This run uses the IHP SG13G2 PDK with a modified .lib file. The gates' delay, capacitance and power values were changed, so the results differ from those of the original IHP SG13G2. The other PDK files (.lef, .gds, wire RC) are unchanged.

$ cat config.mk
export PLATFORM = ihp-sg13g2
export DESIGN_NAME = dca_matrix_lsu_read_scheduler
export DESIGN_NICKNAME = d
export VERILOG_FILES = /design/src/rtl/dca_matrix_lsu_read_scheduler.sv
export SDC_FILE = /design/constraint.sdc
export NUM_CORES = 1
export LEC_CHECK = 0
export BUFFER_PORTS_ARGS = -buffer_cell sg13g2_buf_4
export CAP_MARGIN = 20
export CORE_MARGIN = 24
export CORE_UTILIZATION = 56
export DETAILED_ROUTE_END_ITERATION = 6
export LIB_FILES = /design/modified/sg13g2_stdcell_typ_1p20V_25C.lib
export PLACE_DENSITY = 0.88
export SYNTH_ARGS = -nofsm -noshare
export SYNTH_HDL_FRONTEND = slang
export SYNTH_SLANG_ARGS = --single-unit
$ cat constraint.sdc
create_clock -name clk -period 4.3 [get_ports clk]
set_clock_uncertainty 0.05 [all_clocks]
set_input_delay 0.43 -clock clk [delete_from_list [all_inputs] [get_ports clk]]
set_output_delay 0.43 -clock clk [all_outputs]
set_load 0.1 [all_outputs]
$ cat src/rtl/dca_matrix_lsu_read_scheduler.sv
// Row-load sequencer for the DCA matrix LSU: one AR burst plus one txn-info word per row, credit-limited.
// Optional DCA_LSU_SCHED_STRIDE0_REUSE_EN: a zero stride issues only row 0's AR and marks later rows skip.
module dca_matrix_lsu_read_scheduler #(
  parameter int BW_ADDR          = 32,
  parameter int MAX_NUM_AXI_DATA = 4,
  parameter int MAX_OUTSTANDING  = 4,
  parameter int BW_NUM_ROW       = 16
) (
  input  logic                  clk,
  input  logic                  rst,
  input  logic                  enable,
  input  logic                  cmd_valid,
  output logic                  cmd_ready,
  input  logic [BW_ADDR-1:0]    cmd_addr,
  input  logic [BW_ADDR-1:0]    cmd_stride,
  input  logic [BW_NUM_ROW-1:0] cmd_num_row,
  input  logic [7:0]            cmd_alen,
  output logic                  arvalid,
  input  logic                  arready,
  output logic [BW_ADDR-1:0]    araddr,
  output logic [7:0]            arlen,
  output logic                  txn_valid,
  input  logic                  txn_ready,
  output logic [BW_ADDR+9:0]    txn_info,
  input  logic                  row_done,
  output logic                  busy,
  output logic                  done
);
  localparam int CW = $clog2(MAX_OUTSTANDING + 1);
  localparam logic [CW-1:0] MAX_CNT  = CW'(MAX_OUTSTANDING);
  localparam logic [7:0]    ALEN_MAX = 8'(MAX_NUM_AXI_DATA - 1);

  typedef enum logic [1:0] {S_IDLE, S_ISSUE, S_DRAIN, S_FINISH} state_t;
  state_t state, state_nxt;

  logic [BW_ADDR-1:0]    row_addr, stride;
  logic [7:0]            alen;
  logic [BW_NUM_ROW-1:0] rows_left;
  logic [CW-1:0]         outstanding, out_nxt;
  logic row_active, ar_sent, txn_sent;
  logic accept, ar_hs, txn_hs, dec, retire, skip, last_row;

`ifdef DCA_LSU_SCHED_STRIDE0_REUSE_EN
  logic first_row;
  assign skip = (state == S_ISSUE) && (stride == '0) && !first_row;
`else
  assign skip = 1'b0;
`endif

  assign last_row = (rows_left == BW_NUM_ROW'(1));

  always_comb begin
    accept = enable && cmd_valid && cmd_ready;
    ar_hs  = enable && arvalid && arready;
    txn_hs = enable && txn_valid && txn_ready;
    dec    = enable && row_done && (outstanding != '0);
    // a row retires on the cycle its last outstanding handshake lands
    retire = enable && row_active && (ar_sent || ar_hs || skip) && (txn_sent || txn_hs);
    out_nxt = outstanding;
    case ({txn_hs, dec})
      2'b10:   out_nxt = outstanding + 1'b1;
      2'b01:   out_nxt = outstanding - 1'b1;
      default: out_nxt = outstanding;
    endcase
  end

  always_ff @(posedge clk) begin
    if (rst) state <= S_IDLE;
    else     state <= state_nxt;
  end

  always_comb begin
    state_nxt = state;
    case (state)
      S_IDLE:   if (accept) state_nxt = (cmd_num_row == '0) ? S_FINISH : S_ISSUE;
      S_ISSUE:  if (retire && last_row) state_nxt = S_DRAIN;
      S_DRAIN:  if (enable && outstanding == '0) state_nxt = S_FINISH;
      S_FINISH: if (enable) state_nxt = S_IDLE;
      default:  state_nxt = S_IDLE;
    endcase
  end

  always_comb begin
    cmd_ready = (state == S_IDLE);
    busy      = (state != S_IDLE);
    done      = (state == S_FINISH);
    arvalid   = row_active && !ar_sent && !skip;
    txn_valid = row_active && !txn_sent;
    araddr    = row_addr;
    arlen     = alen;
    txn_info  = {skip, last_row, alen, row_addr};
  end

  always_ff @(posedge clk) begin
    if (rst) begin
      row_addr    <= '0;
      stride      <= '0;
      alen        <= '0;
      rows_left   <= '0;
      outstanding <= '0;
      row_active  <= 1'b0;
      ar_sent     <= 1'b0;
      txn_sent    <= 1'b0;
`ifdef DCA_LSU_SCHED_STRIDE0_REUSE_EN
      first_row   <= 1'b0;
`endif
    end else if (enable) begin
      outstanding <= out_nxt;
      if (accept) begin
        row_addr   <= cmd_addr;
        stride     <= cmd_stride;
        alen       <= (cmd_alen > ALEN_MAX) ? ALEN_MAX : cmd_alen;
        rows_left  <= cmd_num_row;
        row_active <= (cmd_num_row != '0);
        ar_sent    <= 1'b0;
        txn_sent   <= 1'b0;
`ifdef DCA_LSU_SCHED_STRIDE0_REUSE_EN
        first_row  <= 1'b1;
`endif
      end else if (state == S_ISSUE) begin
        if (retire) begin
          row_addr   <= row_addr + stride;
          rows_left  <= rows_left - 1'b1;
          ar_sent    <= 1'b0;
          txn_sent   <= 1'b0;
          // next row's valids launch straight from this retirement when credit remains
          row_active <= !last_row && (out_nxt < MAX_CNT);
`ifdef DCA_LSU_SCHED_STRIDE0_REUSE_EN
          first_row  <= 1'b0;
`endif
        end else if (row_active) begin
          ar_sent  <= ar_sent || ar_hs;
          txn_sent <= txn_sent || txn_hs;
        end else begin
          row_active <= (out_nxt < MAX_CNT);
        end
      end
    end
  end
endmodule

$ cat ihp-sg13g2_excerpts/config.mk
# Some lines of ihp-sg13g2/config.mk
# A value set with ?= is a default, which the design's own settings replace.
export DONT_USE_CELLS += \
sg13g2_lgcp_1 \
sg13g2_sighold \
sg13g2_slgcp_1 \
sg13g2_dfrbp_2
export MIN_ROUTING_LAYER    ?= Metal2
export MAX_ROUTING_LAYER    ?= Metal5
$ cat ihp-sg13g2_excerpts/tech.lef
# Some lines of ihp-sg13g2/lef/sg13g2_tech.lef
LAYER Metal1
  TYPE ROUTING ;
  DIRECTION HORIZONTAL ;
  PITCH 0.42 ;
  WIDTH 0.16 ;
END Metal1
LAYER Metal2
  TYPE ROUTING ;
  DIRECTION VERTICAL ;
  PITCH 0.48 ;
  WIDTH 0.20 ;
END Metal2
LAYER Metal3
  TYPE ROUTING ;
  DIRECTION HORIZONTAL ;
  PITCH 0.42 ;
  WIDTH 0.20 ;
END Metal3
LAYER Metal4
  TYPE ROUTING ;
  DIRECTION VERTICAL ;
  PITCH 0.48 ;
  WIDTH 0.20 ;
END Metal4
LAYER Metal5
  TYPE ROUTING ;
  DIRECTION HORIZONTAL ;
  PITCH 0.42 ;
  WIDTH 0.20 ;
END Metal5
# Some lines of ihp-sg13g2/lef/sg13g2_stdcell.lef
SITE CoreSite
  CLASS CORE ;
  SIZE 0.48 BY 3.78 ;
END CoreSite
$ cat ihp-sg13g2_excerpts/setRC.tcl
# Some lines of ihp-sg13g2/setRC.tcl
# Resistance in kohm and capacitance in pF, per um of wire. Final timing uses extracted values instead.
set_layer_rc -layer Metal2 -resistance 2.53519E-03 -capacitance 1.69121E-04
set_layer_rc -layer Metal3 -resistance 1.54329E-03 -capacitance 1.82832E-04
set_layer_rc -layer Metal4 -resistance 6.31424E-04 -capacitance 1.66454E-04
set_layer_rc -layer Metal5 -resistance 6.84051E-04 -capacitance 8.57431E-05
set_wire_rc -signal -resistance 2.07259E-03 -capacitance 1.73072E-04
set_wire_rc -clock -resistance 2.48603E-03 -capacitance 1.44812E-04
$ cat ihp-sg13g2_excerpts/modified/cells.lib
/* Modified .lib (not the original IHP SG13G2 values) */
/* An excerpt, not the whole library; the values are the modified ones that the flow read. It holds,
   for a selection of cell families, the type with the most total area after synthesis (run 1). Some
   cells of the worst setup path after synthesis (run 1) are included. Some of that path's arcs have
   their delay table, with only the index points near the path's slews and loads. Of an arc's
   conditions, only those that set its delay on the path are kept. Further tables are examples, with
   their first few index points only. Other cells, attributes and tables are omitted. */
/* /design/modified/sg13g2_stdcell_typ_1p20V_25C.lib (modified) */
library (sg13g2_stdcell_typ_1p20V_25C) {
  delay_model : table_lookup;
  capacitive_load_unit (1,pf);
  leakage_power_unit : "1pW";
  time_unit : "1ns";
  voltage_unit : "1V";
  nom_voltage : 1.2;
  power_lut_template (POWER_7x7ds1) {
    variable_1 : input_transition_time;
    variable_2 : total_output_net_capacitance;
  }
  lu_table_template (TIMING_DELAY_7x7ds1) {
    variable_1 : input_net_transition;
    variable_2 : total_output_net_capacitance;
  }
  power_lut_template (passive_POWER_7x1ds1) {
    variable_1 : input_transition_time;
  }
  cell (sg13g2_a21oi_1) {
    area : 9.072;
    cell_leakage_power : 69.831;
    pin (Y) {
      direction : "output";
      function : "!((A1*A2)+B1)";
    }
    pin (A1) {
      direction : "input";
      capacitance : 0.00283308;
    }
    pin (A2) {
      direction : "input";
      capacitance : 0.00286652;
    }
    pin (B1) {
      direction : "input";
      capacitance : 0.00270559;
    }
  }
  cell (sg13g2_a221oi_1) {
    area : 14.5152;
    pin (Y) {
      direction : "output";
      function : "!((A1*A2)+(B1*B2)+C1)";
      timing () {
        related_pin : "A2";
        timing_sense : negative_unate;
        timing_type : combinational;
        when : "(A1 * B1 * !B2 * !C1)";
        cell_rise (TIMING_DELAY_7x7ds1) {
          index_1 ("0.0186, 0.0966, 0.174");
          index_2 ("0.001, 0.0234, 0.039");
          values ( \
            "0.214704, 0.576085, 0.824471", \
            "0.269487, 0.633143, 0.881904", \
            "0.306704, 0.675532, 0.924689" \
          );
        }
      }
    }
    pin (A1) {
      direction : "input";
      capacitance : 0.00278856;
    }
    pin (A2) {
      direction : "input";
      capacitance : 0.00282232;
    }
    pin (B1) {
      direction : "input";
      capacitance : 0.00274906;
    }
    pin (B2) {
      direction : "input";
      capacitance : 0.00283935;
    }
    pin (C1) {
      direction : "input";
      capacitance : 0.00268455;
    }
  }
  cell (sg13g2_and2_1) {
    area : 9.072;
    cell_leakage_power : 63.3006;
    pin (X) {
      direction : "output";
      function : "(A*B)";
      timing () {
        related_pin : "A";
        timing_sense : positive_unate;
        timing_type : combinational;
        cell_rise (TIMING_DELAY_7x7ds1) {
          index_1 ("0.0186, 0.0966, 0.174");
          index_2 ("0.001, 0.0234, 0.039");
          values ( \
            "0.132595, 0.270164, 0.35757", \
            "0.196974, 0.33649, 0.423744", \
            "0.239222, 0.38039, 0.468096" \
          );
        }
      }
    }
    pin (A) {
      direction : "input";
      capacitance : 0.0022883;
    }
    pin (B) {
      direction : "input";
      capacitance : 0.00228251;
    }
  }
  cell (sg13g2_buf_1) {
    area : 7.2576;
    cell_leakage_power : 81.6346;
    pin (X) {
      direction : "output";
      function : "A";
      internal_power () {
        related_pin : "A";
        rise_power (POWER_7x7ds1) {
          index_1 ("0.0186, 0.0966");
          index_2 ("0.001, 0.0234");
          values ( \
            "0.00708588, 0.00759428", \
            "0.00674938, 0.0071661" \
          );
        }
      }
    }
    pin (A) {
      direction : "input";
      capacitance : 0.00233129;
    }
  }
  cell (sg13g2_buf_4) {
    area : 14.5152;
    pin (X) {
      direction : "output";
      function : "A";
      timing () {
        related_pin : "A";
        timing_sense : positive_unate;
        timing_type : combinational;
        cell_fall (TIMING_DELAY_7x7ds1) {
          index_1 ("0.0966, 0.174, 0.3294");
          index_2 ("0.001, 0.0936, 0.156");
          values ( \
            "0.119814, 0.198066, 0.24075", \
            "0.14943, 0.230185, 0.272831", \
            "0.191573, 0.278141, 0.320934" \
          );
        }
      }
    }
    pin (A) {
      direction : "input";
      capacitance : 0.00381321;
    }
  }
  cell (sg13g2_dfrbpq_1) {
    area : 48.9888;
    cell_leakage_power : 265.468;
    pin (Q) {
      direction : "output";
      function : "IQ";
      timing () {
        related_pin : "CLK";
        timing_sense : non_unate;
        timing_type : rising_edge;
        cell_rise (TIMING_DELAY_7x7ds1) {
          index_1 ("0.0186, 0.0966");
          index_2 ("0.108, 0.18, 0.3");
          values ( \
            "0.80306, 1.15361, 1.7376", \
            "0.86991, 1.22068, 1.80581" \
          );
        }
      }
    }
    pin (CLK) {
      direction : "input";
      capacitance : 0.00276968;
      internal_power () {
        rise_power (passive_POWER_7x1ds1) {
          index_1 ("0.0186, 0.0966, 0.174");
          values ( \
            "0.0107154, 0.0103407, 0.0103663" \
          );
        }
      }
    }
    pin (D) {
      direction : "input";
      capacitance : 0.00141962;
    }
    pin (RESET_B) {
      direction : "input";
      capacitance : 0.00508666;
    }
    ff (IQ,IQN) {
      clear : "RESET_B'";
      clocked_on : "CLK";
      next_state : "D";
    }
  }
  cell (sg13g2_inv_1) {
    area : 5.4432;
    cell_leakage_power : 30.2415;
    pin (Y) {
      direction : "output";
      function : "!(A)";
      timing () {
        related_pin : "A";
        timing_sense : negative_unate;
        timing_type : combinational;
        cell_rise (TIMING_DELAY_7x7ds1) {
          index_1 ("0.0186, 0.0966, 0.174");
          index_2 ("0.001, 0.0234");
          values ( \
            "0.0234438, 0.0967825", \
            "0.0454101, 0.145212", \
            "0.0563836, 0.183574" \
          );
        }
      }
    }
    pin (A) {
      direction : "input";
      capacitance : 0.00255203;
    }
  }
  cell (sg13g2_mux2_1) {
    area : 18.144;
    cell_leakage_power : 125.633;
    pin (X) {
      direction : "output";
      function : "(!S*A0)+(S*A1)";
      timing () {
        related_pin : "S";
        timing_sense : negative_unate;
        timing_type : combinational;
        when : "(A0 * !A1)";
        cell_fall (TIMING_DELAY_7x7ds1) {
          index_1 ("0.174, 0.3294");
          index_2 ("0.001, 0.0234");
          values ( \
            "0.245448, 0.329124", \
            "0.284203, 0.367999" \
          );
        }
      }
    }
    pin (A0) {
      direction : "input";
      capacitance : 0.00269713;
    }
    pin (A1) {
      direction : "input";
      capacitance : 0.00279807;
    }
    pin (S) {
      direction : "input";
      capacitance : 0.0048988;
    }
  }
  cell (sg13g2_nand2_1) {
    area : 7.2576;
    cell_leakage_power : 55.247;
    pin (Y) {
      direction : "output";
      function : "!(A*B)";
      internal_power () {
        related_pin : "B";
        rise_power (POWER_7x7ds1) {
          index_1 ("0.0186, 0.0966");
          index_2 ("0.001, 0.0234");
          values ( \
            "0.00161125, 0.00173311", \
            "0.00148524, 0.00162067" \
          );
        }
      }
    }
    pin (A) {
      direction : "input";
      capacitance : 0.00259734;
    }
    pin (B) {
      direction : "input";
      capacitance : 0.00268031;
    }
  }
  cell (sg13g2_nand2b_1) {
    area : 9.072;
    pin (Y) {
      direction : "output";
      function : "!(!A_N*B)";
      timing () {
        related_pin : "A_N";
        timing_sense : positive_unate;
        timing_type : combinational;
        cell_rise (TIMING_DELAY_7x7ds1) {
          index_1 ("0.174, 0.3294");
          index_2 ("0.001, 0.0234");
          values ( \
            "0.153324, 0.249297", \
            "0.196003, 0.295201" \
          );
        }
      }
    }
    pin (A_N) {
      direction : "input";
      capacitance : 0.00201796;
    }
    pin (B) {
      direction : "input";
      capacitance : 0.00272283;
    }
  }
  cell (sg13g2_nor2_1) {
    area : 7.2576;
    cell_leakage_power : 48.0956;
    pin (Y) {
      direction : "output";
      function : "!(A+B)";
      timing () {
        related_pin : "A";
        timing_sense : negative_unate;
        timing_type : combinational;
        cell_rise (TIMING_DELAY_7x7ds1) {
          index_1 ("0.174, 0.3294");
          index_2 ("0.001, 0.0234");
          values ( \
            "0.124764, 0.367602", \
            "0.149786, 0.443553" \
          );
        }
      }
    }
    pin (A) {
      direction : "input";
      capacitance : 0.00310149;
    }
    pin (B) {
      direction : "input";
      capacitance : 0.00297744;
    }
  }
  cell (sg13g2_o21ai_1) {
    area : 9.072;
    cell_leakage_power : 72.1848;
    pin (Y) {
      direction : "output";
      function : "!((A1+A2)*B1)";
      timing () {
        related_pin : "A1";
        timing_sense : negative_unate;
        timing_type : combinational;
        cell_rise (TIMING_DELAY_7x7ds1) {
          index_1 ("0.0186, 0.0966, 0.174");
          index_2 ("0.001, 0.0234, 0.039");
          values ( \
            "0.0875624, 0.292951, 0.433589", \
            "0.124906, 0.335402, 0.47641", \
            "0.149188, 0.371732, 0.513257" \
          );
        }
      }
    }
    pin (A1) {
      direction : "input";
      capacitance : 0.00377614;
    }
    pin (A2) {
      direction : "input";
      capacitance : 0.00374147;
    }
    pin (B1) {
      direction : "input";
      capacitance : 0.00359479;
    }
  }
  cell (sg13g2_or2_1) {
    area : 9.072;
    cell_leakage_power : 74.6817;
    pin (X) {
      direction : "output";
      function : "(A+B)";
      timing () {
        related_pin : "A";
        timing_sense : positive_unate;
        timing_type : combinational;
        cell_rise (TIMING_DELAY_7x7ds1) {
          index_1 ("0.0186, 0.0966, 0.174");
          index_2 ("0.001, 0.0234");
          values ( \
            "0.064258, 0.139469", \
            "0.106625, 0.182432", \
            "0.133947, 0.210745" \
          );
        }
      }
    }
    pin (A) {
      direction : "input";
      capacitance : 0.00266625;
    }
    pin (B) {
      direction : "input";
      capacitance : 0.00248089;
    }
  }
  cell (sg13g2_tiehi) {
    area : 7.2576;
    cell_leakage_power : 45.2916;
    pin (L_HI) {
      direction : "output";
      function : "1";
    }
  }
  cell (sg13g2_xnor2_1) {
    area : 14.5152;
    cell_leakage_power : 134.389;
    pin (Y) {
      direction : "output";
      function : "!(A^B)";
      timing () {
        related_pin : "A";
        timing_sense : non_unate;
        timing_type : combinational;
        cell_fall (TIMING_DELAY_7x7ds1) {
          index_1 ("0.0186, 0.0966, 0.174");
          index_2 ("0.001, 0.0234");
          values ( \
            "0.0920447, 0.273039", \
            "0.146597, 0.343013", \
            "0.182289, 0.403573" \
          );
        }
      }
    }
    pin (A) {
      direction : "input";
      capacitance : 0.00657749;
    }
    pin (B) {
      direction : "input";
      capacitance : 0.00595332;
    }
  }
}
# results with the modified .lib
======== Cells and area after synthesis (run 1), for the excerpt's cell types ========
instances and area
  cell                           number  total area (µm²)
  dfrbpq_1                       90      4409.0
  nand2_1                        136     987.0
  buf_1                          108     783.8
  o21ai_1                        78      707.6
  a21oi_1                        74      671.3
  nor2_1                         81      587.9
  xnor2_1                        32      464.5
  a221oi_1                       21      304.8
  mux2_1                         13      235.9
  inv_1                          39      212.3
  and2_1                         14      127.0
  nand2b_1                       13      117.9
  or2_1                          13      117.9
  buf_4                          2       29.0
  tiehi                          1       7.3
  types not in the excerpt (21)  206     2257.2
  all cells                      921     12020.5

======== Slew, load and delay along the worst setup path after synthesis (run 1) ========
No wires, ideal clock.
start of the path
  kind .................................... register to register
  clock arrival at the launching flip-flop .. 0.0000 ns
arc by arc
  cell      timing arc  edge in and out  slew at the input (ns)  fanout  load (pF)  cell delay (ns)
  dfrbpq_1  CLK -> Q    rise -> rise     0.0000                  3       0.1202     0.8466
  buf_16    A -> X      rise -> rise     0.8649                  10      0.0309     0.2805
  xnor2_1   A -> Y      rise -> fall     0.0662                  4       0.0129     0.2264
  nor2_1    A -> Y      fall -> rise     0.1832                  1       0.0029     0.1470
  a22oi_1   B2 -> Y     rise -> fall     0.1174                  3       0.0082     0.1828
  a221oi_1  B2 -> Y     fall -> rise     0.3604                  1       0.0020     0.3715
  nand2b_1  A_N -> Y    rise -> rise     0.2398                  1       0.0030     0.1799
  a22oi_1   A2 -> Y     rise -> fall     0.0505                  1       0.0036     0.1309
  buf_4     A -> X      fall -> fall     0.1254                  6       0.0164     0.1440
  a22oi_1   A2 -> Y     fall -> rise     0.0377                  4       0.0129     0.2514
  nor3_2    A -> Y      rise -> fall     0.2994                  2       0.0087     0.1806
  a221oi_1  A2 -> Y     fall -> rise     0.1234                  1       0.0060     0.3636
  xnor2_1   B -> Y      rise -> rise     0.2661                  1       0.0049     0.2888
  mux2_1    S -> X      rise -> fall     0.2092                  1       0.0055     0.2711
  a21oi_2   A1 -> Y     fall -> rise     0.0605                  1       0.0014     0.1034
at the end point
  data arrival time ....................... 3.9686 ns
  data required time ...................... 3.9872 ns
  path slack .............................. 0.0186 ns

# results with the modified .lib
==> results of run 1 <==
## routing by layer
metal,global-route usage [%],vias to the layer above,share of wire [%],wire length (um)
Metal5,0,-,0.027,8
Metal4,0.2524,3,3.6,1045
Metal3,15.67,233,44,12820
Metal2,25.46,3153,53,15430
Metal1,-,3601,-,-
## logic make-up after synthesis
family,synth area share [%]
and+or+nand+nor,26.02
AOI/OAI and AO/OA,21.78
buffers and inverters,9.207
DFF,36.68
xor gates and xnor gates,4.226
muxes,1.962
other,0.1208
## cell type report
| cell class | instances | area share [%] |
|---|---|---|
| tie cells | 103 | 4.764 |
| repair buffers | 243 | 19.16 |
| multi-input cells | 675 | 41.47 |
| inverters | 39 | 1.353 |
| clock buffers | 23 | 5.122 |
| flip-flops and latches | 90 | 28.13 |
## through the flow
step | setup TNS (ns) | power (mW) | std cells | cell area, um^2
4_1_cts | 0 | 2.858 | 1167 | 15610
3_3_place_gp | 0 | 1.847 | 1144 | 14800
2_1_floorplan | 0 | 1.672 | 1022 | 12760
5_1_grt | -0.03404 | 2.944 | 1173 | 15690
3_5_place_dp | 0 | 1.857 | 1144 | 14800
6_report | 0 | 2.854 | 1173 | 15690
## what timing repair did
| action | CTS | global route |
|---|---|---|
| setup buffers | 0 | 6 |
| setup endpoints to repair | 0 | 8 |
| resized for setup | 0 | 5 |
## worst paths after layout
kind                         startpoint                          end  slack, ns  cells past startpoint
min                                 rst  outstanding[2]$_SDFFE_PP0P_       0.23                      2
max reg2reg     araddr[14]$_SDFFE_PP0P_      araddr[25]$_SDFFE_PP0P_       0.32                     13
max             araddr[14]$_SDFFE_PP0P_      araddr[25]$_SDFFE_PP0P_       0.32                     13
min reg2reg  rows_left[15]$_SDFFE_PP0P_   rows_left[15]$_SDFFE_PP0P_       0.54                      2
## layout by cell type (no fill, tap or decap), types with 16 or more instances in the layout
cell	synthesis	routed
sg13g2_buf_16	1	16
sg13g2_tiehi	1	90
sg13g2_xnor2_1	32	32
sg13g2_buf_1	108	70
sg13g2_nor2_1	81	81
sg13g2_a21oi_1	74	73
sg13g2_dfrbpq_1	90	87
sg13g2_o21ai_1	78	78
sg13g2_a221oi_1	21	21
sg13g2_a22oi_1	45	45
sg13g2_nand3_1	31	31
sg13g2_a21o_1	34	34
sg13g2_nand2_1	136	136
sg13g2_inv_1	39	39
sg13g2_nor3_1	35	35
sg13g2_buf_4	2	168
## Yosys cell counts
| library cell | count |
|---|---|
| sg13g2_a221oi_1 | 21 |
| sg13g2_dfrbpq_1 | 90 |
| sg13g2_a21o_1 | 34 |
| sg13g2_tiehi | 1 |
| sg13g2_nand3_1 | 31 |
| sg13g2_buf_1 | 108 |
| sg13g2_mux2_1 | 13 |
| sg13g2_inv_1 | 39 |
| sg13g2_buf_2 | 4 |
| sg13g2_o21ai_1 | 78 |
| sg13g2_nor2_2 | 1 |
| sg13g2_or2_1 | 13 |
| sg13g2_buf_4 | 2 |
| sg13g2_xor2_1 | 3 |
| sg13g2_nor3_2 | 1 |
| sg13g2_nand3b_1 | 9 |
| sg13g2_nor2_1 | 81 |
| sg13g2_or4_1 | 3 |
| sg13g2_nor4_1 | 9 |
| sg13g2_and2_1 | 14 |
| sg13g2_nand2_1 | 136 |
| sg13g2_a21oi_1 | 74 |
| sg13g2_nor2b_1 | 9 |
| sg13g2_xnor2_1 | 32 |
| sg13g2_tielo | 1 |
| sg13g2_buf_16 | 1 |
| sg13g2_and4_1 | 2 |
| sg13g2_nand4_1 | 9 |
| sg13g2_and3_1 | 1 |
| sg13g2_a22oi_1 | 45 |
| sg13g2_a21oi_2 | 1 |
| sg13g2_nand2_2 | 1 |
| sg13g2_nand2b_1 | 13 |
| sg13g2_nor2b_2 | 1 |
| sg13g2_nor3_1 | 35 |
| sg13g2_or3_1 | 5 |
## flip-flops by register name, indices dropped and copies added (netlist names)
register     flops
araddr          32
stride          32
rows_left       16
outstanding      3
arlen            2
state            2
ar_sent          1
row_active       1
txn_sent         1
## power by group through the flow
| stage | Sequential, mW | Combinational [mW] | Clock (mW) |
|---|---|---|---|
| 2_1_floorplan | 1.28 | 0.395 | 0 |
| 5_1_grt | 1.23 | 0.681 | 1.04 |
| 3_5_place_dp | 1.23 | 0.627 | 0 |
| 3_3_place_gp | 1.23 | 0.618 | 0 |
| 4_1_cts | 1.22 | 0.632 | 1.01 |
| 6_report | 1.22 | 0.637 | 0.996 |
==> flow_metrics.env, run 1 <==
export IMPL_cell_types_occupying_the_most_area_after_synthesis="sg13g2_dfrbpq_1 37%, sg13g2_nand2_1 8.2%, sg13g2_buf_1 6.5%, sg13g2_o21ai_1 5.9%, sg13g2_a21oi_1 5.6%"
export IMPL_synth_ff_latch_count=90
export IMPL_finalWorstSetupSlack_ns=0.3160
export IMPL_finalCoreUtilization_pct=74.62
export IMPL_combinational_group_share_of_total_power_pct=22.3
export IMPL_area_growth_synth_to_final_pct=30.53
export IMPL_timing_hold_worst_class="input pin to flop"
export IMPL_maxSlewHeadroom_pct=80.73
export IMPL_seq_power_share_pct=42.8
export IMPL_cellInternalPower_mw=2.140
export IMPL_critical_path_endpoint_type="flop"
export IMPL_postSynthCellCount=921
export IMPL_antennaDiodeCount=0
export IMPL_critPathKind="flop to flop"
export IMPL_multi_input_area_um2=6508
export IMPL_first_global_vias=6979
export IMPL_grt_remaining_overflow=0
export IMPL_critical_path_arrival_ns=4.06
export IMPL_global_route_wire_length_before_repair_um=45560
export IMPL_avgRoutedWirePerCell_um=24.98
export IMPL_required_time_of_the_worst_setup_path_ns=4.37
export IMPL_grtUsageTotal_pct=10.08
export IMPL_final_hold_viol_count=0
export IMPL_max_clock_path_buffers=2
export IMPL_yosys_synthesis_warning_count=1
export IMPL_tightestPinTransition_ns=0.4833
export IMPL_drv_fanout=1
export IMPL_slew_violations=0
export IMPL_setup_violations_final=0
export IMPL_seq_area_um2=4414
export IMPL_synth_top_area_share_pct=36.68
export IMPL_place_hpwl_um=23700
export IMPL_dpl_worst_slack_ns=0.2208
export IMPL_power_switching_uw=713.8
export IMPL_yosys_cell_types_count=36
export IMPL_synth_area_um2=12020
export IMPL_clock_tree_htree_level_count=4
export IMPL_clock_transition_at_the_registers_of_the_reported_paths_ns=0.04
export IMPL_timing_hold_ws_ns=0.2322
export IMPL_die_y_um=194.5
export IMPL_avgViaCountPerCell=5.959
export IMPL_vias=6990
export IMPL_switching_share_pct=25.01
export IMPL_fp_dieW_um=194.5
export IMPL_gpl_final_weighted_congestion=0.5716
export IMPL_timing_critical_path_buf_inv=1
export IMPL_fillCellCount=999
export IMPL_drtIter0Drc=566
export IMPL_port_buffers=168
export IMPL_grt_antenna_before_repair=0
export IMPL_detailedRoute_firstPassIterationCount=5
export IMPL_tritoncts_num_sinks=90
export IMPL_post_detailed_routing_wire_length_um=29300
export IMPL_final_layout_size_suffix_gt1_share_pct=17.56
export IMPL_post_route_drc_count=0
export IMPL_clock_tree_root_cell="sg13g2_buf_8"
export IMPL_worst_skew_pair_late_latency_ns=0.36
export IMPL_rows=38
export IMPL_design_core_area_um2=21030
export IMPL_cts_buffers=17
export IMPL_dieArea_um2=37840
export IMPL_antenna_left=0
export IMPL_initial_core_util_pct=57.17
export IMPL_power_per_cell_area_nw_per_um2=181.9
export IMPL_design_portCount=182
export IMPL_nets=1264
export IMPL_finalWorstPathRequiredPeriod_ns=3.984
export IMPL_synth_largest_area_cell="sg13g2_dfrbpq_1"
export IMPL_synth_area_per_cell_um2=13.05
export IMPL_yosysSeqAreaShare_pct=36.68
export IMPL_pin_count_of_the_biggest_net_entering_global_routing=17
export IMPL_timing_critical_path_max_delay_family="compound AO/OA/AOI/OAI gates"
export IMPL_violated_checks="fanout limit"
export IMPL_hold_buffer_count_at_cts=0
export IMPL_largest_fanout_on_the_critical_path=6
export IMPL_timing_fmax_ghz=0.2510
export IMPL_clkPwrFrac_pct=34.9
export IMPL_tapCellCount=0
export IMPL_path_cells="xnor2_1, buf_2, nor2_1, a22oi_1, a21oi_1, nand2b_1, o21ai_1, a221oi_1, nor3_1, xor2_1, a21o_1, a22oi_1, nor2_1"
export IMPL_critical_path_max_stage_delay_ns=0.43
export IMPL_outcome="complete, but fails checks"
export IMPL_crit_path_start_kind="flop"
export IMPL_finalCritPeriodShare_pct=92.65
export IMPL_timing_critical_path_slowest_stage_cell="sg13g2_dfrbpq_1"
export IMPL_max_cap_viol_count=0
export IMPL_tritoncts="built"
export IMPL_leakage_nw=313.4
export IMPL_worst_case_vdd_ir_drop_uv=3147
Power figures use the tool's default switching activity.
==> inputs of run 2 (changes only) <==
--- a/config.mk
+++ b/config.mk
@@ -7,11 +7,12 @@
 export LEC_CHECK = 0
 export BUFFER_PORTS_ARGS = -buffer_cell sg13g2_buf_4
 export CAP_MARGIN = 20
-export CORE_MARGIN = 24
+export CORE_MARGIN = 35
 export CORE_UTILIZATION = 56
 export DETAILED_ROUTE_END_ITERATION = 6
 export LIB_FILES = /design/modified/sg13g2_stdcell_typ_1p20V_25C.lib
 export PLACE_DENSITY = 0.88
+export REMOVE_ABC_BUFFERS = 1
 export SYNTH_ARGS = -nofsm -noshare
 export SYNTH_HDL_FRONTEND = slang
 export SYNTH_SLANG_ARGS = --single-unit
# results with the modified .lib
==> run 2 against run 1 <==
  * Critical path depth increased by 1
  * The flow still finishes with violations (fanout limit)
  * Clock power is essentially flat
  * Largest cell class unchanged
  * Critical endpoint is now araddr[29]$_SDFFE_PP0P_
  * First-iteration DRC count is 10% lower
  * Sequential share of layout area is essentially flat
==> flow_metrics.env, run 2 (synthesis gave the netlist of run 1 again) <==
export IMPL_tritoncts_num_sinks=90
export IMPL_finalCoreUtilization_pct=74.53
export IMPL_area_growth_synth_to_final_pct=30.37
export IMPL_post_detailed_routing_wire_length_um=30880
export IMPL_detailedRoute_firstPassIterationCount=4
export IMPL_worst_skew_pair_late_latency_ns=0.37
export IMPL_antennaDiodeCount=0
export IMPL_tritoncts="built"
export IMPL_most_frequent_cells_in_the_layout="168 x sg13g2_buf_4, 136 x sg13g2_nand2_1, 90 x sg13g2_dfrbpq_1, 90 x sg13g2_tiehi, 81 x sg13g2_nor2_1"
export IMPL_timing_hold_ws_ns=0.2674
export IMPL_wl_metal3_um=13720
export IMPL_finalWorstSetupSlack_ns=0.3090
export IMPL_timing_fmax_ghz=0.2506
export IMPL_initial_core_util_pct=57.17
export IMPL_grt_use_metal3_pct=13.64
export IMPL_slew_violations=0
export IMPL_stdcell_count=1175
export IMPL_clock_transition_at_the_registers_of_the_reported_paths_ns=0.04
export IMPL_dieArea_um2=46880
export IMPL_critical_path_endpoint_type="flop"
export IMPL_setup_violations_final=0
export IMPL_global_route_wire_length_before_repair_um=47150
export IMPL_pin_count_of_the_biggest_net_entering_global_routing=17
export IMPL_max_cap_viol_count=0
export IMPL_drv_fanout=1
export IMPL_gr_usage_metal2_pct=21.30
export IMPL_avgRoutedWirePerCell_um=26.28
export IMPL_timing_hold_worst_class="input pin to flop"
export IMPL_clock_tree_root_cell="sg13g2_buf_8"
export IMPL_rows=38
export IMPL_maxSlewHeadroom_pct=75.15
export IMPL_top_usage_layer="Metal2"
export IMPL_final_cell_area_um2=15670
export IMPL_grt_antenna_before_repair=0
export IMPL_rsz0062_at_grt="false"
export IMPL_place_hpwl_um=25060
export IMPL_cts_buffers=17
export IMPL_critPathKind="flop to flop"
export IMPL_final_hold_viol_count=0
export IMPL_worst_case_vdd_ir_drop_uv=2580
export IMPL_clock_tree_htree_level_count=4
export IMPL_leakage_nw=312.1
export IMPL_die_y_um=216.5
export IMPL_dpl_worst_slack_ns=-0.02274
export IMPL_antenna_left=0
export IMPL_finalCritPeriodShare_pct=92.81
export IMPL_design_core_area_um2=21030
export IMPL_grt_remaining_overflow=0
export IMPL_fp_dieW_um=216.5
export IMPL_layout_cells_most_common="sg13g2_buf_4"
export IMPL_wl_metal2_um=16180
export IMPL_violated_checks="fanout limit"
export IMPL_finalPower_mw=2.858
export IMPL_design_portCount=182
export IMPL_place_inst=1146
export IMPL_crit_path_start_kind="flop"
export IMPL_port_buffers=168
export IMPL_tightestPinTransition_ns=0.6231
export IMPL_power_per_cell_area_nw_per_um2=182.3
export IMPL_tapCellCount=0
export IMPL_outcome="complete, but fails checks"
export IMPL_final_layout_size_suffix_gt1_share_pct=17.19
export IMPL_required_time_of_the_worst_setup_path_ns=4.37
export IMPL_critical_path_arrival_ns=4.06
export IMPL_vias=7002
export IMPL_gpl_final_weighted_congestion=0.5647
export IMPL_finalWorstPathRequiredPeriod_ns=3.991
export IMPL_avgViaCountPerCell=5.959
export IMPL_first_global_vias=6946
export IMPL_use_metal4_pct=0
export IMPL_nets=1266
export IMPL_hold_buffer_count_at_cts=0
export IMPL_grtUsageTotal_pct=8.540
export IMPL_wl_metal4_um=988
export IMPL_place_area_um2=14820
export IMPL_drtIter0Drc=507
export IMPL_setup_total_negative_slack_ns=0
export IMPL_max_clock_path_buffers=2
export IMPL_largest_fanout_on_the_critical_path=6
export IMPL_post_route_drc_count=0
export IMPL_post_cts_resized_instances=0
[run 2: cell count changes in the layout (fill, tap and decap cells not counted), sizes merged]
cell / before / now
buf: 266 / 268
[run 2: critical path: stages, from the launching register on]
cell and delay (ns):
sg13g2_dfrbpq_1 0.43, sg13g2_nand2_1 0.20, sg13g2_a21oi_1 0.36, sg13g2_and4_1 0.47
sg13g2_a22oi_1 0.19, sg13g2_nand2_2 0.16, sg13g2_a22oi_1 0.15, sg13g2_buf_2 0.17
sg13g2_a22oi_1 0.19, sg13g2_buf_2 0.19, sg13g2_nor3_2 0.10, sg13g2_a221oi_1 0.37
sg13g2_xnor2_1 0.31, sg13g2_mux2_1 0.29, sg13g2_a21oi_2 0.11
[run 2: path summary, 6_finish.rpt]
| kind | slack (ns) | end | from | cells past startpoint |
|---|---|---|---|---|
| setup / recovery | 0.31 | araddr[29]$_SDFFE_PP0P_ | araddr[11]$_SDFFE_PP0P_ | 14 |
| hold / removal | 0.27 | stride[31]$_SDFFE_PP0P_ | rst | 2 |
| setup reg to reg | 0.31 | araddr[29]$_SDFFE_PP0P_ | araddr[11]$_SDFFE_PP0P_ | 14 |
| hold reg to reg | 0.55 | rows_left[15]$_SDFFE_PP0P_ | rows_left[15]$_SDFFE_PP0P_ | 2 |
[run 2: final cells by class]
type | count | area [um^2]
tie cells | 103 | 747.5
inverters | 39 | 212.3
fillers | 1015 | 5356
flip-flops and latches | 90 | 4409
multi-input cells | 675 | 6492
clock buffers | 23 | 803.8
repair buffers | 245 | 3008
[run 2: per-layer routing]
layer,vias up,share of wire [%]
Metal5,-,0
Metal4,0,3.2
Metal3,213,44
Metal2,3181,52
Metal1,3608,-
[run 2: power by group]
group          total (mW)  switching [mW]  internal, mW
logic               0.638           0.397         0.241
clock network        1.00           0.274         0.728
registers            1.22          0.0454          1.17
total                2.86           0.717          2.14
[run 2: timing repair]
action / CTS / global route
setup endpoints to repair: 2 / 11
pin swaps: 1 / 4
setup buffers: 1 / 5
==> inputs of run 3 (changes only) <==
--- a/config.mk
+++ b/config.mk
@@ -7,11 +7,13 @@
 export LEC_CHECK = 0
 export BUFFER_PORTS_ARGS = -buffer_cell sg13g2_buf_4
 export CAP_MARGIN = 20
+export CELL_PAD_IN_SITES_DETAIL_PLACEMENT = 1
+export CELL_PAD_IN_SITES_GLOBAL_PLACEMENT = 2
 export CORE_MARGIN = 35
-export CORE_UTILIZATION = 56
+export CORE_UTILIZATION = 33
 export DETAILED_ROUTE_END_ITERATION = 6
 export LIB_FILES = /design/modified/sg13g2_stdcell_typ_1p20V_25C.lib
-export PLACE_DENSITY = 0.88
+export PLACE_DENSITY = 0.87
 export REMOVE_ABC_BUFFERS = 1
 export SYNTH_ARGS = -nofsm -noshare
 export SYNTH_HDL_FRONTEND = slang
# results with the modified .lib
==> run 3 against run 2 <==
  * The flow still finishes with violations (fanout limit)
  * Sequential cell count is the same
  * Die area rose by 45%
  * Hold slack worse by 0.019 ns
  * Maximum frequency up 3.3%
  * Non-clock buffer count is 5 higher
  * Cell count increased by 0.43%
  * Worst setup slack better by 0.13 ns
  * Critical path type unchanged
==> flow_metrics.env, run 3 (synthesis gave the netlist of run 1 again) <==
export IMPL_clock_transition_at_the_registers_of_the_reported_paths_ns=0.04
export IMPL_tritoncts="built"
export IMPL_ff2ff_setup_slack_ns=0.44
export IMPL_finalCritPeriodShare_pct=89.85
export IMPL_timing_rr_start="stride[14]$_SDFFE_PP0P_"
export IMPL_final_hold_viol_count=0
export IMPL_slew_violations=0
export IMPL_rows=49
export IMPL_use_metal4_pct=0
export IMPL_tritoncts_num_sinks=90
export IMPL_post_route_drc_count=0
export IMPL_post_detailed_routing_wire_length_um=34360
export IMPL_violated_checks="fanout limit"
export IMPL_critical_path_endpoint_type="flop"
export IMPL_switching_share_pct=25.50
export IMPL_wl_metal4_um=520
export IMPL_timing_fmax_ghz=0.2588
export IMPL_depth_of_the_critical_timing_path_with_buffers_and_inverters_included=13
export IMPL_area_growth_synth_to_final_pct=30.88
export IMPL_most_frequent_cells_in_the_layout="168 x sg13g2_buf_4, 136 x sg13g2_nand2_1, 90 x sg13g2_dfrbpq_1, 90 x sg13g2_tiehi, 81 x sg13g2_nor2_1"
export IMPL_antennaDiodeCount=0
export IMPL_port_buffers=168
export IMPL_largest_fanout_on_the_critical_path=6
export IMPL_global_route_wire_length_before_repair_um=51540
export IMPL_design_core_area_um2=35300
export IMPL_rsz0062_at_grt="false"
export IMPL_first_global_vias=7158
export IMPL_grt_antenna_before_repair=0
export IMPL_setup_violations_final=0
export IMPL_tapCellCount=0
export IMPL_final_cell_area_um2=15730
export IMPL_tightestPinTransition_ns=0.7316
export IMPL_critical_path_max_stage_delay_ns=0.44
export IMPL_worst_skew_pair_late_latency_ns=0.37
export IMPL_critPathKind="flop to flop"
export IMPL_place_area_um2=14840
export IMPL_fillCellCount=2582
export IMPL_dieArea_um2=68050
export IMPL_layout_cells_most_common="sg13g2_buf_4"
export IMPL_antenna_left=0
export IMPL_critical_path_reg2reg_endpoint="araddr[22]$_SDFFE_PP0P_"
export IMPL_grt_remaining_overflow=0
export IMPL_wl_metal3_um=15710
export IMPL_drtIter0Drc=315
export IMPL_finalCoreUtilization_pct=44.58
export IMPL_worstSetupStartpoint="stride[14]$_SDFFE_PP0P_"
export IMPL_grt_use_metal3_pct=10.80
export IMPL_clock_tree_htree_level_count=4
export IMPL_power_per_cell_area_nw_per_um2=182.9
export IMPL_max_clock_path_buffers=2
export IMPL_seq_power_share_pct=42.3
export IMPL_nets=1271
export IMPL_design_portCount=182
export IMPL_leakage_nw=914.4
export IMPL_cellInternalPower_mw=2.144
export IMPL_required_time_of_the_worst_setup_path_ns=4.38
export IMPL_timing_critical_path_slowest_stage_cell="sg13g2_a21o_2"
export IMPL_grtUsageTotal_pct=6.542
export IMPL_die_y_um=260.9
export IMPL_path_cells="xnor2_1, buf_2, nor3_1, and2_1, a22oi_1, a21o_2, a21oi_1, o21ai_1, a21oi_1, xnor2_1, a21o_1, a22oi_1, nor2_1"
export IMPL_critical_path_arrival_ns=3.94
export IMPL_avgRoutedWirePerCell_um=29.12
export IMPL_timing_critical_path_buf_inv=1
export IMPL_end_point_of_the_critical_path="araddr[22]$_SDFFE_PP0P_"
export IMPL_wl_metal2_um=18120
export IMPL_finalPower_mw=2.879
export IMPL_final_layout_size_suffix_gt1_share_pct=17.46
export IMPL_maxSlewHeadroom_pct=70.82
export IMPL_worst_case_vdd_ir_drop_uv=2816
export IMPL_gpl_final_weighted_congestion=0.5669
export IMPL_timing_hold_worst_class="input pin to flop"
export IMPL_finalWorstPathRequiredPeriod_ns=3.863
export IMPL_drv_fanout=1
export IMPL_power_switching_uw=734.0
export IMPL_initial_core_util_pct=34.06
export IMPL_outcome="complete, but fails checks"
export IMPL_worst_r2r_cell_count=13
export IMPL_detailedRoute_firstPassIterationCount=4
export IMPL_clkPwrFrac_pct=35.3
export IMPL_crit_path_start_kind="flop"
export IMPL_place_hpwl_um=28700
export IMPL_pin_count_of_the_biggest_net_entering_global_routing=17
export IMPL_max_cap_viol_count=0
export IMPL_timing_critical_path_max_delay_family="compound AO/OA/AOI/OAI gates"
export IMPL_avgViaCountPerCell=5.726
export IMPL_cts_buffers=17
export IMPL_hold_buffer_count_at_cts=0
export IMPL_combinational_group_share_of_total_power_pct=22.4
export IMPL_top_usage_layer="Metal2"
export IMPL_fp_dieW_um=260.9
export IMPL_vias=6757
export IMPL_clock_tree_root_cell="sg13g2_buf_8"
export IMPL_gr_usage_metal2_pct=15.81
-- run 3: cell count changes in the layout (fill, tap and decap cells not counted) --
cell,delta
sg13g2_a21oi_1,-1
sg13g2_buf_2,+1
sg13g2_a21o_1,-1
sg13g2_a21o_2,+1
sg13g2_a21oi_2,+1
sg13g2_buf_1,+3
sg13g2_buf_8,+1
-- run 3: worst min path at each step --
| stage | start | endpoint | slack [ns] | cells after the start |
|---|---|---|---|---|
| 2_1_floorplan | rows_left[15]$_SDFFE_PP0P_ | rows_left[15]$_SDFFE_PP0P_ | 0.45 | 2 |
| 3_3_place_gp | rows_left[15]$_SDFFE_PP0P_ | rows_left[15]$_SDFFE_PP0P_ | 0.52 | 2 |
| 3_5_place_dp | ar_sent$_SDFFE_PP0P_ | ar_sent$_SDFFE_PP0P_ | 0.52 | 2 |
| 4_1_cts | rst | araddr[29]$_SDFFE_PP0P_ | 0.23 | 2 |
| 5_1_grt | rst | araddr[29]$_SDFFE_PP0P_ | 0.22 | 2 |
| 6_report | rst | araddr[29]$_SDFFE_PP0P_ | 0.25 | 2 |
-- run 3: per-layer routing --
| layer | share of wire (%) | vias to the layer above |
|---|---|---|
| Metal3 | 46 | 71 |
| Metal2 | 53 | 3071 |
| Metal5 | 0.017 | - |
| Metal4 | 1.5 | 2 |
| Metal1 | - | 3613 |
-- run 3: stage by stage --
step / hold WS [ns] / worst slack, ns / setup TNS, ns / std cells
3_5_place_dp: 0.5249 / -0.09013 / -0.1614 / 1147
5_1_grt: 0.2157 / 0.009193 / 0 / 1180
3_3_place_gp: 0.5196 / 0.01208 / 0 / 1147
4_1_cts: 0.2296 / 0.009966 / 0 / 1171
2_1_floorplan: 0.4497 / -2.512 / -146.18 / 907
6_report: 0.2482 / 0.4366 / 0 / 1180
-- run 3: power by group through the flow --
stage,Sequential (mW),Clock (mW),Combinational (mW)
2_1_floorplan,1.35,0,0.314
3_3_place_gp,1.23,0,0.640
5_1_grt,1.22,1.07,0.699
3_5_place_dp,1.23,0,0.647
6_report,1.22,1.02,0.645
4_1_cts,1.22,1.04,0.649
-- run 3: area by class of cell --
cell class	instances	area [um^2]	share of cell area [%]
Clock buffer	23	803.8	5.108
Inverter	39	212.3	1.349
Multi-Input combinational cell	675	6499	41.31
Sequential cell	90	4409	28.02
Tie cell	103	747.5	4.751
Timing Repair Buffer	250	3063	19.46
-- run 3: repair_timing --
item,CTS,global route
setup buffers,1,9
setup endpoints to repair,4,10
resized for setup,0,2
pin swaps,1,6
